**config.mk**
```make
export PLATFORM = ihp-sg13g2
export DESIGN_NAME = armleocpu_ptw_arbiter
export DESIGN_NICKNAME = d
export VERILOG_FILES = /design/src/rtl/armleocpu_ptw_arbiter.sv
export SDC_FILE = /design/constraint.sdc
export NUM_CORES = 1
export LEC_CHECK = 0
export ABC_AREA = 1
export BUFFER_PORTS_ARGS = -buffer_cell sg13g2_buf_1
export CORE_ASPECT_RATIO = 0.7
export CORE_MARGIN = 20
export CORE_UTILIZATION = 50
export CTS_CLUSTER_SIZE = 6
export DETAILED_ROUTE_END_ITERATION = 12
export MAX_ROUTING_LAYER = Metal4
export PLACE_DENSITY = 0.92
export SYNTH_ARGS = -nofsm -noshare
export SYNTH_HDL_FRONTEND = slang
export SYNTH_SLANG_ARGS = --single-unit
```
**constraint.sdc**
```tcl
create_clock -name clk -period 3.4 [get_ports clk]
set_input_delay 0.17 -clock clk [delete_from_list [all_inputs] [get_ports clk]]
set_output_delay 0.17 -clock clk [all_outputs]
set_load 0.03 [all_outputs]
```
**src/rtl/armleocpu_ptw_arbiter.sv**
```systemverilog
// rtl/armleocpu_ptw_arbiter.sv - round-robin arbiter sharing one page-table walker between TLB requesters
// Holds the walk request stable until the walker finishes and returns its result as a one-cycle response.
module armleocpu_ptw_arbiter #(
  parameter int NUM_REQ = 2
) (
  input  logic                    clk,
  input  logic                    rst,
  input  logic                    flush,
  input  logic [NUM_REQ-1:0]      req_valid,
  input  logic [20*NUM_REQ-1:0]   req_vaddr,
  output logic [NUM_REQ-1:0]      req_grant,
  output logic [NUM_REQ-1:0]      rsp_done,
  output logic                    rsp_pagefault,
  output logic                    rsp_accessfault,
  output logic [7:0]              rsp_access_bits,
  output logic [21:0]             rsp_physical_address,
  output logic                    ptw_resolve_request,
  output logic [31:0]             ptw_resolve_virtual_address,
  input  logic                    ptw_resolve_done,
  input  logic                    ptw_resolve_pagefault,
  input  logic                    ptw_resolve_accessfault,
  input  logic [7:0]              ptw_resolve_access_bits,
  input  logic [21:0]             ptw_resolve_physical_address
);

  localparam int IW = (NUM_REQ > 1) ? $clog2(NUM_REQ) : 1;

  typedef enum logic [1:0] {S_IDLE, S_WALK, S_RESP} state_t;

  state_t          state_q, state_d;
  logic [IW-1:0]   idx_q, idx_d;
  logic [IW-1:0]   rr_q, rr_d;
  logic            drop_q, drop_d;
  logic [19:0]     vpn_q, vpn_d;
  logic            pf_q, pf_d;
  logic            af_q, af_d;
  logic [7:0]      bits_q, bits_d;
  logic [21:0]     ppn_q, ppn_d;

  logic [19:0]     vpn_slot [NUM_REQ];
  logic            sel_found;
  logic [IW-1:0]   sel_idx;
  logic [IW:0]     cand;
  logic [IW-1:0]   rr_next;

  always_comb begin
    for (int i = 0; i < NUM_REQ; i++) begin
      vpn_slot[i] = req_vaddr[20*i +: 20];
    end
  end

  // Scan upward from the round-robin pointer, wrapping at NUM_REQ.
  always_comb begin
    sel_found = 1'b0;
    sel_idx   = '0;
    cand      = '0;
    for (int k = 0; k < NUM_REQ; k++) begin
      cand = {1'b0, rr_q} + (IW+1)'(k);
      if (cand >= (IW+1)'(NUM_REQ)) begin
        cand = cand - (IW+1)'(NUM_REQ);
      end
      if (!sel_found && req_valid[cand[IW-1:0]]) begin
        sel_found = 1'b1;
        sel_idx   = cand[IW-1:0];
      end
    end
  end

  assign rr_next = (sel_idx == IW'(NUM_REQ - 1)) ? '0 : sel_idx + 1'b1;

  always_comb begin
    state_d = state_q;
    idx_d   = idx_q;
    rr_d    = rr_q;
    drop_d  = drop_q;
    vpn_d   = vpn_q;
    pf_d    = pf_q;
    af_d    = af_q;
    bits_d  = bits_q;
    ppn_d   = ppn_q;
    case (state_q)
      S_IDLE: begin
        if (!flush && sel_found) begin
          idx_d   = sel_idx;
          vpn_d   = vpn_slot[sel_idx];
          rr_d    = rr_next;
          state_d = S_WALK;
        end
      end
      S_WALK: begin
        // The walker cannot be cancelled, so a flush only marks the result as stale.
        if (flush) begin
          drop_d = 1'b1;
        end
        if (ptw_resolve_done) begin
          pf_d    = ptw_resolve_pagefault;
          af_d    = ptw_resolve_accessfault;
          bits_d  = ptw_resolve_access_bits;
          ppn_d   = ptw_resolve_physical_address;
          state_d = S_RESP;
        end
      end
      S_RESP: begin
        drop_d  = 1'b0;
        state_d = S_IDLE;
      end
      default: begin
        state_d = S_IDLE;
      end
    endcase
  end

  always_ff @(posedge clk or posedge rst) begin
    if (rst) begin
      state_q <= S_IDLE;
      idx_q   <= '0;
      rr_q    <= '0;
      drop_q  <= 1'b0;
      vpn_q   <= '0;
      pf_q    <= 1'b0;
      af_q    <= 1'b0;
      bits_q  <= '0;
      ppn_q   <= '0;
    end else begin
      state_q <= state_d;
      idx_q   <= idx_d;
      rr_q    <= rr_d;
      drop_q  <= drop_d;
      vpn_q   <= vpn_d;
      pf_q    <= pf_d;
      af_q    <= af_d;
      bits_q  <= bits_d;
      ppn_q   <= ppn_d;
    end
  end

  always_comb begin
    req_grant = '0;
    rsp_done  = '0;
    for (int i = 0; i < NUM_REQ; i++) begin
      req_grant[i] = (state_q != S_IDLE) && (idx_q == IW'(i));
      rsp_done[i]  = (state_q == S_RESP) && !drop_q && !flush && (idx_q == IW'(i));
    end
  end

  assign ptw_resolve_request         = (state_q == S_WALK);
  assign ptw_resolve_virtual_address = {vpn_q, 12'h000};
  assign rsp_pagefault               = pf_q;
  assign rsp_accessfault             = af_q;
  assign rsp_access_bits             = bits_q;
  assign rsp_physical_address        = ppn_q;

endmodule

```
# Yosys cells after proc, flatten, opt, wreduce, memory -nomap -nowiden

Index checks and enable logic that the tools add are counted.

Register bits after elaboration: 57
Bits in latches: 0
Bits in writable memories: 0
Memory bits (read-only): 0
Input port bits: 78
Output and inout bits: 69
Word-level logic and storage cells: 62
Memories kept: 0

$add $sub $neg: 4
$mul: 0
Divide/modulo/power cells: 0
$lt $le $gt $ge: 5
Equal/unequal tests: 5
Shifts and indexed selects: 0
Multiplexer cells: 19
Bitwise operators: 2
Reductions and logical operators: 18

Operators with widths:

| operator              | count |
|---|---|
| $mux W20              | 3 |
| $mux W1               | 12 |
| $logic_and A1 B1 Y1   | 8 |
| $reduce_and A2 Y1     | 4 |
| $ge A2 B2 Y1 const B  | 2 |
| $lt A1 B2 Y1 const B  | 2 |
| $mux W2               | 2 |
| $ne A2 B2 Y1 const B  | 2 |
| $pmux W2 S2           | 1 |
| $reduce_bool A2 Y1    | 2 |
| $logic_not A1 Y1      | 3 |
| $add A1 B1 Y2 const B | 1 |
| $eq A2 B1 Y1 const B  | 1 |
| $eq A2 B2 Y1 const B  | 1 |
| $ge A1 B2 Y1 const B  | 1 |
| $logic_not A2 Y1      | 1 |
| $ne A2 B1 Y1 const B  | 1 |
| $not A1 Y2            | 1 |
| $pmux W1 S2           | 1 |
| $sub A1 B1 Y1 const B | 2 |
| $add A1 B1 Y1 const B | 1 |
| $not A1 Y1            | 1 |

# Longest topological paths before layout

Gate-level depths: netlist of the first run.

Depth in word-level cells: 12
Gate-level depth with buffers: 8
Gate-level depth less buffers: 7

# Worst setup path before layout of the first run

OpenSTA, ideal clock, no wires.

Kind: register to register
From: reg state_q[0]
To: reg ppn_q[10] (netlist: rsp_physical_address[10])
Setup time: 0.119 ns
Arrival: 0.843 ns
Data required time: 3.281 ns
Setup slack: 2.438 ns
Cell stages (with the launch flop): 6
Buffers on the path: 1
Period minus slack after synthesis: 0.962 ns
Path through: dfrbpq_1 > inv_4 > nor2_2 > nand2_2 > buf_8 > mux2_1

Word-level cells in the longest chain between the ends: 2

RTL lines:

| element                            | RTL line | text |
|---|---|---|
| start, declared                    | 30       | `state_t state_q, state_d;` |
| start signal, assigned             | 125      | `state_q <= state_d;` |
| $eq A2 B1 Y1                       | -        |  |
| via ptw_resolve_request            | 17       | `output logic ptw_resolve_request,` |
| $reduce_and A2 Y1 (no source line) | -        |  |
| end signal, assigned               | 133      | `ppn_q <= ppn_d;` |
| end, declared                      | 38       | `logic [21:0] ppn_q, ppn_d;` |

The timed path passes the listed nets, and every way through them passes these cells.
A chain may end at the register's enable or synchronous reset.

# Worst setup path in the final report of the first run

From: reg state_q[0]
To: reg ppn_q[2] (netlist: rsp_physical_address[2])

Word-level cells in the longest chain between the ends: 2

RTL lines:

| element                            | RTL line | text |
|---|---|---|
| $eq A2 B1 Y1                       | 81       | `case (state_q)` |
| $reduce_and A2 Y1 (no source line) | -        |  |

Every way passes these cells.

==> qor.csv, run 1 <==
stage,metric,value,unit
status,status,finished with violations,
status,violations,fanout limit,
critical_path,start_kind,flop,
logic_synthesis,synth_compound_area_share,0.758,%
cts,htreeDepth,4,
drt,wl_metal3,5230,um
drt,wl_metal4,122,um
cells_and_area,post-route-util,70.2,%
floorplanning,fp.coreArea,0.00882,mm2
logic_synthesis,yosys-top-cells-area,"dfrbpq_1, nand2_1, mux2_1",
sta,fmax,768,MHz
logic_synthesis,synth-seq-area-share,58.3,%
drt,vias,2206,
critical_path,critPathCaptureType,flop,
power,powerDensity,430,mW/mm2
logic_synthesis,yosysTopAreaCell,dfrbpq_1,
cts,cts_hold_buf,0,
critical_path,r2r_start,state_q[0],
sta,worstMarginPinSlew,0.252,ns
grt,grt_remaining_overflow,0,
floorplanning,io_pins,147,
floorplanning,dieArea,0.0191,mm2
power,p_leak,0.203,uW
placement,dp_slack,2.11,ns
logic_synthesis,synth_area,0.00479,mm2
run,maxCapViolations,0,
logic_synthesis,synth.distinct_cells,18,
sta,drv_fanout,1,
sta,fin_skew,0.00338,ns
cells_and_area,final_nets,506,
sta,finalSetupTns,0,ns
drt,routedWlPerCell,25.7,um
cts,cts_buffer_depth,2,
logic_synthesis,syn_avg_cell_area,18.0,um2
logic_synthesis,synth-warning-count,1,
floorplanning,fp.dieH,122,um
cts,root_buffer,buf_4,
sta,min_period,1.30,ns
critical_path,startpoint,state_q[0],
grt,grt_antenna_before_repair,0,
logic_synthesis,yosys.area_share.simple,22.1,%
placement,gp_congestion,0.747,
logic_synthesis,synth_common_cells,"nand2_1, dfrbpq_1, mux2_1",
grt,grt_pass1_vias,2417,
cells_and_area,drive_gt1_share,5.77,%
drt,vias_per_cell,5.09,
cells_and_area,antenna_cells,0,
cells_and_area,syn_to_final_growth,29.4,%
sta,setup_violations,0,
cts,cts_setup_buffers,0,
grt,grt_max_degree,17,
drt,firstDrtPassIters,4,
drt,ant_nets,0,
logic_synthesis,yosysTopAreaCellShare,58.3,%
floorplanning,initial_core_util,54.3,%
drt,drc_errors,0,
drt,wirelength,11100,um
grt,grt_pass1_wl,16900,um
min_path,hold_start,ptw_resolve_done,
critical_path,worstPathArrival,1.51,ns
logic_synthesis,synth_mux_area_share,12.2,%
critical_path,crit_fanout,8,
cts,cts_resized,0,
floorplanning,die_w,157,um
critical_path,cp.required,3.60,ns
logic_synthesis,synth_cells,266,
sta,drv_slew,0,
cts,clk_pin_slew_worst_paths,0.03,ns
placement,hpwl,9450,um
sta,slew_headroom,89.9,%
cts,clock_latency,0.33,ns
logic_synthesis,synth-xor-area-share,0,%
cts,cts_tree,built,
cts,numCtsBuffers,17,
logic_synthesis,synth-main-ff-cell,dfrbpq_1,
placement,io_buffer_count,134,
sta,grt_setup_unrepaired,no,
sta,finalHoldViolations,0,
logic_synthesis,yosysMostFrequentCell,nand2_1,
drt,wl_metal2,5750,um
grt,track_usage,11.5,%
floorplanning,rows,20,
logic_synthesis,synth_seq_cells,57,
power,ir_drop,0.00578,V
floorplanning,tap_cells,0,
logic_synthesis,synth_comb_area_leader,simple AND/OR/NAND/NOR gates,
drt,drt_iter0_drc,94,
cts,cts.sinks,57,
critical_path,critPathKind,reg -> reg,
sta,worst_slack,2.10,ns
sta,timing.final.crit_share,38.3,%
min_path,hold_class,in -> reg,
[metal layers]
metal   track usage (%)  vias up  part of all wire [%]
Metal5                -        -                     0
Metal4           0.0744        0                   1.1
Metal3             13.3       37                    47
Metal2             20.5      967                    52
Metal1                -     1202                     -
[flip-flops by register name (all words and copies together) (netlist names)]
signal / flops
rsp_pagefault: 1
rsp_access_bits: 8
rsp_physical_address: 22
rsp_accessfault: 1
rr_q: 1
state_q: 2
drop_q: 1
idx_q: 1
vpn_q: 20
[logic make-up (layout without fill, tap and decap cells)]
kind of cell | Yosys count | in the layout
buffers and inverters | 35 | 191
AOI/OAI and AO/OA | 4 | 4
DFF | 57 | 57
muxes | 32 | 32
other | 1 | 12
and+or+nand+nor | 137 | 137
[final cells by class]
| type | count | area (um2) |
|---|---|---|
| clock buffer | 17 | 392 |
| inverter | 9 | 54.4 |
| tie | 12 | 87.1 |
| fill | 423 | 2630 |
| timing repair buffer | 158 | 1150 |
| multi-input combinational | 173 | 1680 |
| clock inverter | 7 | 38.1 |
| sequential | 57 | 2790 |
[placed cells by master (no fill, tap or decap)]
master	count
buf_1	158
nand2_1	105
dfrbpq_1	57
mux2_1	29
nand3_1	21
buf_8	16
inv_1	15
tielo	12
nor2_1	5
o21ai_1	4
mux2_2	3
nor2_2	2
inv_4	1
nand2_2	1
nor3_2	1
nand3b_1	1
nor2b_1	1
buf_4	1
[report_power, final]
group	internal [uW]	total [uW]	switching, uW
logic	247	729	482
clock network	359	553	194
registers	1290	1380	91.9
[critical path, stage by stage (launching register included)]
cell and delay, ns:
dfrbpq_1 0.23, inv_4 0.04, nor2_2 0.09, nand2_2 0.11, buf_1 0.15, buf_1 0.16, buf_1 0.21, mux2_1 0.19
[final timing paths]
check                                            to  slack (ns)  cells after the start
setup / recovery            rsp_physical_address[2]        2.10                      7
hold / removal                           state_q[0]        0.02                      2
setup reg to reg            rsp_physical_address[2]        2.10                      7
hold reg to reg                           vpn_q[14]        0.29                      2
max in group asynchronous        rsp_access_bits[3]        2.54                      5
min in group asynchronous  rsp_physical_address[12]        0.19                      2
[stage by stage]
stage	hold slack, ns	total power, uW	cell area (um2)	std cells
after detailed placement	0.282	2130	5760	409
final	0.0226	2660	6190	433
after global placement	0.281	2100	5760	409
after CTS	0.0129	2680	6190	433
after global routing	0.00532	2780	6190	433
after floorplan	0.251	1880	4870	277
Power figures use the tool's default switching activity.
==> run 2: changes to the inputs <==
--- a/config.mk
+++ b/config.mk
@@ -5,15 +5,15 @@
 export SDC_FILE = /design/constraint.sdc
 export NUM_CORES = 1
 export LEC_CHECK = 0
-export ABC_AREA = 1
+export ABC_AREA = 0
 export BUFFER_PORTS_ARGS = -buffer_cell sg13g2_buf_1
 export CORE_ASPECT_RATIO = 0.7
 export CORE_MARGIN = 20
-export CORE_UTILIZATION = 50
+export CORE_UTILIZATION = 46
 export CTS_CLUSTER_SIZE = 6
 export DETAILED_ROUTE_END_ITERATION = 12
 export MAX_ROUTING_LAYER = Metal4
-export PLACE_DENSITY = 0.92
+export PLACE_DENSITY = 0.87
 export SYNTH_ARGS = -nofsm -noshare
 export SYNTH_HDL_FRONTEND = slang
 export SYNTH_SLANG_ARGS = --single-unit
==> constraint.sdc (replaced) <==
create_clock -name clk -period 1.2 [get_ports clk]
set_input_delay 0.06 -clock clk [delete_from_list [all_inputs] [get_ports clk]]
set_output_delay 0.06 -clock clk [all_outputs]
set_load 0.03 [all_outputs]
==> run 2 against run 1 <==
- the flow still finishes with violations (fanout limit)
- clock skew up 0.00092 ns
- core utilization up 7.2 points
- die area up 2.2%
- clock power rose to 2.8 times the previous value
- cell count up 8.5%
- critical path type unchanged
- largest cell class unchanged
==> qor.csv, run 2 <==
stage,metric,value,unit,change
drt,vias_per_cell,5.16,,+1.3%
sta,fmax,901,MHz,+17%
min_path,holdPathEnd,rr_q,,
sta,finalHoldViolations,0,,unchanged
cts,htreeDepth,4,,unchanged
cts,clock_latency,0.33,ns,about the same
cells_and_area,drive_gt1_share,6.60,%,+0.82 points
cts,numCtsBuffers,17,,unchanged
critical_path,critical_path.cell_chain,nor3_2 -> and3_2 -> buf_1 -> a221oi_1,,
drt,drc_errors,0,,unchanged
sta,setup_violations,0,,unchanged
critical_path,start_kind,flop,,
critical_path,r2r_slack,0.09,ns,-2.01 ns
floorplanning,die_w,159,um,+1.2%
status,violations,fanout limit,,
critical_path,worstPathArrival,1.30,ns,-0.21 ns
drt,wl_metal2,6900,um,+20%
sta,drv_slew,0,,unchanged
logic_synthesis,yosys-top-cells-area,"dfrbpq_1, mux2_1, a221oi_1",,
drt,ant_nets,0,,unchanged
min_path,hold_start,req_valid[1],,
logic_synthesis,synth-main-ff-cell,dfrbpq_1,,
drt,vias,2426,,+10%
drt,drt_iter0_drc,138,,+47%
critical_path,crit_path_max_incr_delay,0.24,ns,about the same
logic_synthesis,yosysMostFrequentCell,dfrbpq_1,,
logic_synthesis,synth-warning-count,1,,unchanged
critical_path,ff2ff_path_depth,4,,-3
critical_path,cp.required,1.39,ns,-2.21 ns
logic_synthesis,synth_cells,223,,-16%
grt,grt_pass1_vias,2643,,+9.4%
cells_and_area,final_nets,543,,+7.3%
critical_path,regToRegEndpoint,vpn_q[15],,
critical_path,cp_slowest_cell,dfrbpq_1,,
placement,place_inst,370,,-9.5%
critical_path,critPathCaptureType,flop,,
critical_path,critPathKind,reg -> reg,,
sta,drv_fanout,1,,unchanged
cts,cts.sinks,57,,unchanged
cells_and_area,syn_to_final_growth,60.5,%,
sta,finalSetupTns,0,ns,unchanged
placement,gp_congestion,0.776,,+4.0%
logic_synthesis,synth_seq_cells,57,,unchanged
cells_and_area,final_common_cell,buf_1,,
grt,track_usage,12.8,%,+1.3 points
drt,wl_metal3,5900,um,+13%
grt,grt_remaining_overflow,0,,unchanged
drt,routedWlPerCell,27.7,um,+7.8%
grt,grt_antenna_before_repair,0,,unchanged
floorplanning,rows,21,,+5.0%
drt,firstDrtPassIters,4,,unchanged
floorplanning,io_pins,147,,unchanged
logic_synthesis,synth_area,0.00454,mm2,-5.1%
floorplanning,fp.coreArea,0.00941,mm2,+6.7%
placement,hpwl,9110,um,-3.7%
sta,fin_skew,0.00430,ns,+0.000922 ns
floorplanning,initial_core_util,48.3,%,-6.0 points
status,status,finished with violations,,
grt,grt_max_degree,17,,unchanged
cells_and_area,antenna_cells,0,,unchanged
cts,clk_pin_slew_worst_paths,0.03,ns,about the same
logic_synthesis,synth-seq-area-share,61.5,%,+3.1 points
critical_path,crit_fanout,8,,unchanged
drt,wirelength,13000,um,+17%
power,p_leak,0.205,uW,+1.3%
floorplanning,tap_cells,0,,unchanged
floorplanning,fp.dieH,123,um,+1.0%
cts,cts_setup_buffers,0,,unchanged
logic_synthesis,syn_avg_cell_area,20.4,um2,+13%
power,p_total,7730,uW,+190%
logic_synthesis,synth_common_cells,"dfrbpq_1, inv_1, mux2_1",,
sta,timing.final.crit_share,92.5,%,+54 points
logic_synthesis,yosysTopAreaCell,dfrbpq_1,,
grt,grt_pass1_wl,19900,um,+18%
critical_path,r2r_start,state_q[0],,
sta,grt_setup_unrepaired,no,,
logic_synthesis,yosysTopAreaCellShare,61.5,%,+3.1 points
cts,cts_tree,built,,
placement,io_buffer_count,134,,unchanged
min_path,hold_class,in -> reg,,
cells_and_area,final_cell_mix,"buf_1, dlygate4sd3_1, dfrbpq_1, inv_1, mux2_1",,
sta,min_period,1.11,ns,-0.192 ns
cells_and_area,fillers,351,,-17%
cells_and_area,fin_cells,470,,+8.5%
cells_and_area,post-route-util,77.4,%,+7.2 points
power,powerDensity,1060,mW/mm2,+150%
power,ir_drop,0.0233,V,+300%
drt,wl_metal4,206,um,+69%
cells_and_area,largest_reg_flops,22,,unchanged
sta,slew_headroom,90.8,%,+0.83 points
cts,cts_buffer_depth,2,,unchanged
floorplanning,dieArea,0.0195,mm2,+2.2%
run,maxCapViolations,0,,unchanged
logic_synthesis,synth.distinct_cells,22,,+4
min_path,hold_path_depth,3,,+1
cts,root_buffer,buf_4,,
sta,worstMarginPinSlew,0.231,ns,-0.0209 ns
==> run 2: cell types whose count changed after synthesis, sizes merged, moves of 5 or more <==
cell,change
nand2,-103
inv,+36
a21oi,+23
nand3,-21
a221oi,+20
nor2,-5
==> run 2: critical path: cells and delay by family, from the launching register on <==
family          cells  cell delay, ns
buf+inv             1            0.18
simple gates        2            0.43
compound gates      1            0.12
flops               1            0.24
==> run 2: how the worst max path moves through the flow <==
stage	from	slack, ns	end	cells after the start
after CTS	state_q[1]	0.01	rsp_done[1]	4
after global placement	state_q[0]	0.20	rsp_access_bits[0]	4
after global routing	state_q[0]	0.02	vpn_q[15]	4
final	state_q[0]	0.09	vpn_q[15]	4
after detailed placement	state_q[1]	0.12	vpn_q[15]	4
after floorplan	state_q[0]	0.23	rsp_physical_address[10]	4
==> run 2: routing by layer <==
layer	GRT usage, %	vias to the layer above	part of all wire, %
Metal5	-	-	0
Metal4	0.0928	0	1.6
Metal3	14.7	46	45
Metal2	22.9	1113	53
Metal1	-	1267	-
==> run 2: power breakdown <==
part / internal, uW / switching [uW]
Clock: 1020 / 550
Sequential: 3660 / 300
Combinational: 827 / 1380
Total: 5500 / 2230
==> run 2: cell type report <==
type | count | area (um2) | area share, %
Sequential cell | 57 | 2790 | 38.3
Inverter | 45 | 247 | 3.39
Clock inverter | 7 | 38.1 | 0.523
Multi-Input combinational cell | 96 | 1300 | 17.9
Timing Repair Buffer | 236 | 2430 | 33.3
Clock buffer | 17 | 392 | 5.38
Tie cell | 12 | 87.1 | 1.19
==> run 2: cells by family after synthesis <==
group | share of synthesized area (%)
DFF | 61.5
and+or+nand+nor | 4.08
muxes | 12.8
buffers and inverters | 9.91
other | 0.160
AOI/OAI and AO/OA | 11.6
==> run 2: metrics by stage <==
| stage | instance area (um2) | hold WS [ns] | worst slack, ns |
|---|---|---|---|
| 2_1_floorplan | 4620 | 0.141 | 0.229 |
| 3_3_place_gp | 5600 | 0.229 | 0.199 |
| 3_5_place_dp | 5600 | 0.235 | 0.117 |
| 4_1_cts | 7270 | 0.0122 | 0.0124 |
| 5_1_grt | 7290 | 0.0275 | 0.0180 |
| 6_report | 7290 | 0.0266 | 0.0902 |
==> run 2: repair_timing <==
| action | 4_1_cts | 5_1_grt |
|---|---|---|
| gates resized for setup | 1 | 3 |
| hold buffers | 76 | 0 |
| endpoints found under the setup margin | 1 | 2 |
| hold endpoints to repair | 57 | 0 |
==> run 3: changes to the inputs <==
--- a/config.mk
+++ b/config.mk
@@ -10,9 +10,9 @@
 export CORE_ASPECT_RATIO = 0.7
 export CORE_MARGIN = 20
 export CORE_UTILIZATION = 46
+export CTS_CLUSTER_DIAMETER = 60
 export CTS_CLUSTER_SIZE = 6
 export DETAILED_ROUTE_END_ITERATION = 12
-export MAX_ROUTING_LAYER = Metal4
 export PLACE_DENSITY = 0.87
 export SYNTH_ARGS = -nofsm -noshare
 export SYNTH_HDL_FRONTEND = slang
==> run 3 against run 2 <==
- via count is 0.49% higher
- count of clock-buffer cells in the layout stayed put
- the flow still finishes with violations (fanout limit)
- fmax is 0.59% higher
- clock power hardly changed
- die area stayed put
- combinational power hardly changed
- global-route usage is 3.6 points lower
- first-iteration DRC count is 1.4% higher
- critical path depth stayed put
- non-clock buffer count stayed put
- sequential share of layout area stayed put
- critical endpoint unchanged
- setup slack better by 0.0065 ns
==> qor.csv, run 3 (synthesis results as in run 2) <==
stage,metric,value,unit,change
floorplanning,fp.dieH,123,um,unchanged
cells_and_area,final_common_cell,buf_1,,
cts,root_buffer,buf_4,,
sta,slew_headroom,91.1,%,+0.30 points
cells_and_area,syn_to_final_growth,60.5,%,unchanged
critical_path,r2r_slack,0.1,ns,about the same
drt,firstDrtPassIters,4,,unchanged
placement,gp_congestion,0.616,,-21%
placement,hpwl,9110,um,unchanged
cts,htreeDepth,4,,unchanged
grt,track_usage,9.19,%,-3.6 points
drt,wirelength,13000,um,about the same
power,ir_drop,0.0233,V,about the same
sta,drv_slew,0,,unchanged
cts,cts_tree,built,,
critical_path,ff2ff_path_depth,4,,unchanged
drt,drc_errors,0,,unchanged
cells_and_area,fillers,351,,unchanged
critical_path,regToRegEndpoint,vpn_q[15],,
sta,drv_fanout,1,,unchanged
status,status,finished with violations,,
cells_and_area,multi_input_area,0.00130,mm2,unchanged
drt,vias_per_cell,5.19,,+0.49%
critical_path,worstPathArrival,1.29,ns,about the same
power,p_leak,0.205,uW,unchanged
status,violations,fanout limit,,
sta,worstMarginPinSlew,0.224,ns,-0.00753 ns
cts,cts.sinks,57,,unchanged
grt,grt_max_degree,17,,unchanged
critical_path,start_kind,flop,,
critical_path,critPathCaptureType,flop,,
cells_and_area,drive_gt1_share,6.60,%,unchanged
min_path,hold_start,req_valid[1],,
cells_and_area,final_cell_mix,"buf_1, dlygate4sd3_1, dfrbpq_1, inv_1, mux2_1",,
critical_path,r2r_start,state_q[0],,
sta,finalHoldViolations,0,,unchanged
floorplanning,fp.coreArea,0.00941,mm2,unchanged
cells_and_area,antenna_cells,0,,unchanged
min_path,hold_class,in -> reg,,
cts,numCtsBuffers,17,,unchanged
grt,grt_remaining_overflow,0,,unchanged
cells_and_area,largest_reg_flops,22,,unchanged
drt,routedWlPerCell,27.7,um,about the same
floorplanning,dieArea,0.0195,mm2,unchanged
drt,drt_iter0_drc,140,,+1.4%
run,maxCapViolations,0,,unchanged
cells_and_area,final_nets,543,,unchanged
sta,grt_setup_unrepaired,no,,
cts,cts_buffer_depth,2,,unchanged
sta,fmax,906,MHz,+0.59%
floorplanning,die_w,159,um,unchanged
sta,fin_skew,0.00456,ns,+0.000262 ns
sta,finalSetupTns,0,ns,unchanged
floorplanning,rows,21,,unchanged
min_path,hold_path_depth,3,,unchanged
floorplanning,initial_core_util,48.3,%,unchanged
sta,worst_slack,0.0968,ns,+0.00654 ns
floorplanning,tap_cells,0,,unchanged
critical_path,critPathKind,reg -> reg,,
cts,clk_pin_slew_worst_paths,0.03,ns,about the same
grt,grt_antenna_before_repair,0,,unchanged
power,powerDensity,1060,mW/mm2,about the same
grt,grt_pass1_vias,2646,,+0.11%
drt,ant_nets,0,,unchanged
placement,io_buffer_count,134,,unchanged
placement,dp_slack,0.117,ns,unchanged
cts,clock_latency,0.33,ns,about the same
floorplanning,io_pins,147,,unchanged
grt,grt_pass1_wl,19700,um,-0.79%
sta,setup_violations,0,,unchanged
power,p_total,7730,uW,about the same
min_path,holdPathEnd,rr_q,,
drt,vias,2438,,+0.49%
cells_and_area,seqCellArea,0.00279,mm2,unchanged
sta,timing.final.crit_share,91.9,%,-0.55 points
critical_path,cp.required,1.39,ns,about the same
critical_path,crit_fanout,8,,unchanged
cells_and_area,post-route-util,77.4,%,unchanged
sta,min_period,1.10,ns,-0.00654 ns
## run 3: cell counts in the layout (fill, tap and decap cells not counted)
Identical to the previous run, type by type.
## run 3: worst max-delay path by stage
stage                     from  cells past startpoint  slack (ns)                        to
finish              state_q[0]                      4         0.1                 vpn_q[15]
global route        state_q[0]                      4        0.02                 vpn_q[15]
CTS                 state_q[1]                      4        0.01               rsp_done[1]
detailed placement  state_q[1]                      4        0.12                 vpn_q[15]
global placement    state_q[0]                      4        0.20        rsp_access_bits[0]
floorplan           state_q[0]                      4        0.23  rsp_physical_address[10]
## run 3: power breakdown
group	internal, uW	switching, uW
Combinational	827	1380
Clock	1020	550
Sequential	3660	296
Total	5500	2230
## run 3: area by class of cell
cell class | count | share of cell area (%)
timing repair buffer | 236 | 33.3
sequential | 57 | 38.3
clock inverter | 7 | 0.523
inverter | 45 | 3.39
clock buffer | 17 | 5.38
tie | 12 | 1.19
multi-input combinational | 96 | 17.9
## run 3: metal layers
layer   share of wire (%)  wire (um)  global-route usage [%]  vias up
Metal5                  0          0                       0        -
Metal4                2.2        286                   0.116        0
Metal3                 45       5920                    14.7       63
Metal2                 52       6810                    22.9     1111
Metal1                  -          -                       -     1264
## run 3: repair_timing
item / CTS / global route
hold buffers: 76 / 0
gates resized for setup: 1 / 3
setup endpoints to repair: 1 / 2
hold endpoints to repair: 57 / 0
setup buffers: 0 / 0
## run 3: through the flow
step / std cells / hold slack, ns / cell area (um2)
2_1_floorplan: 234 / 0.141 / 4620
3_3_place_gp: 370 / 0.229 / 5600
3_5_place_dp: 370 / 0.235 / 5600
4_1_cts: 470 / 0.0122 / 7270
5_1_grt: 470 / 0.0276 / 7290
6_report: 470 / 0.0271 / 7290
## run 3: worst max-delay path, cell delays in order (launching register included)
cell      delay (ns)
dfrbpq_1        0.24
nor3_2          0.19
and3_2          0.24
buf_1           0.18
a221oi_1        0.12
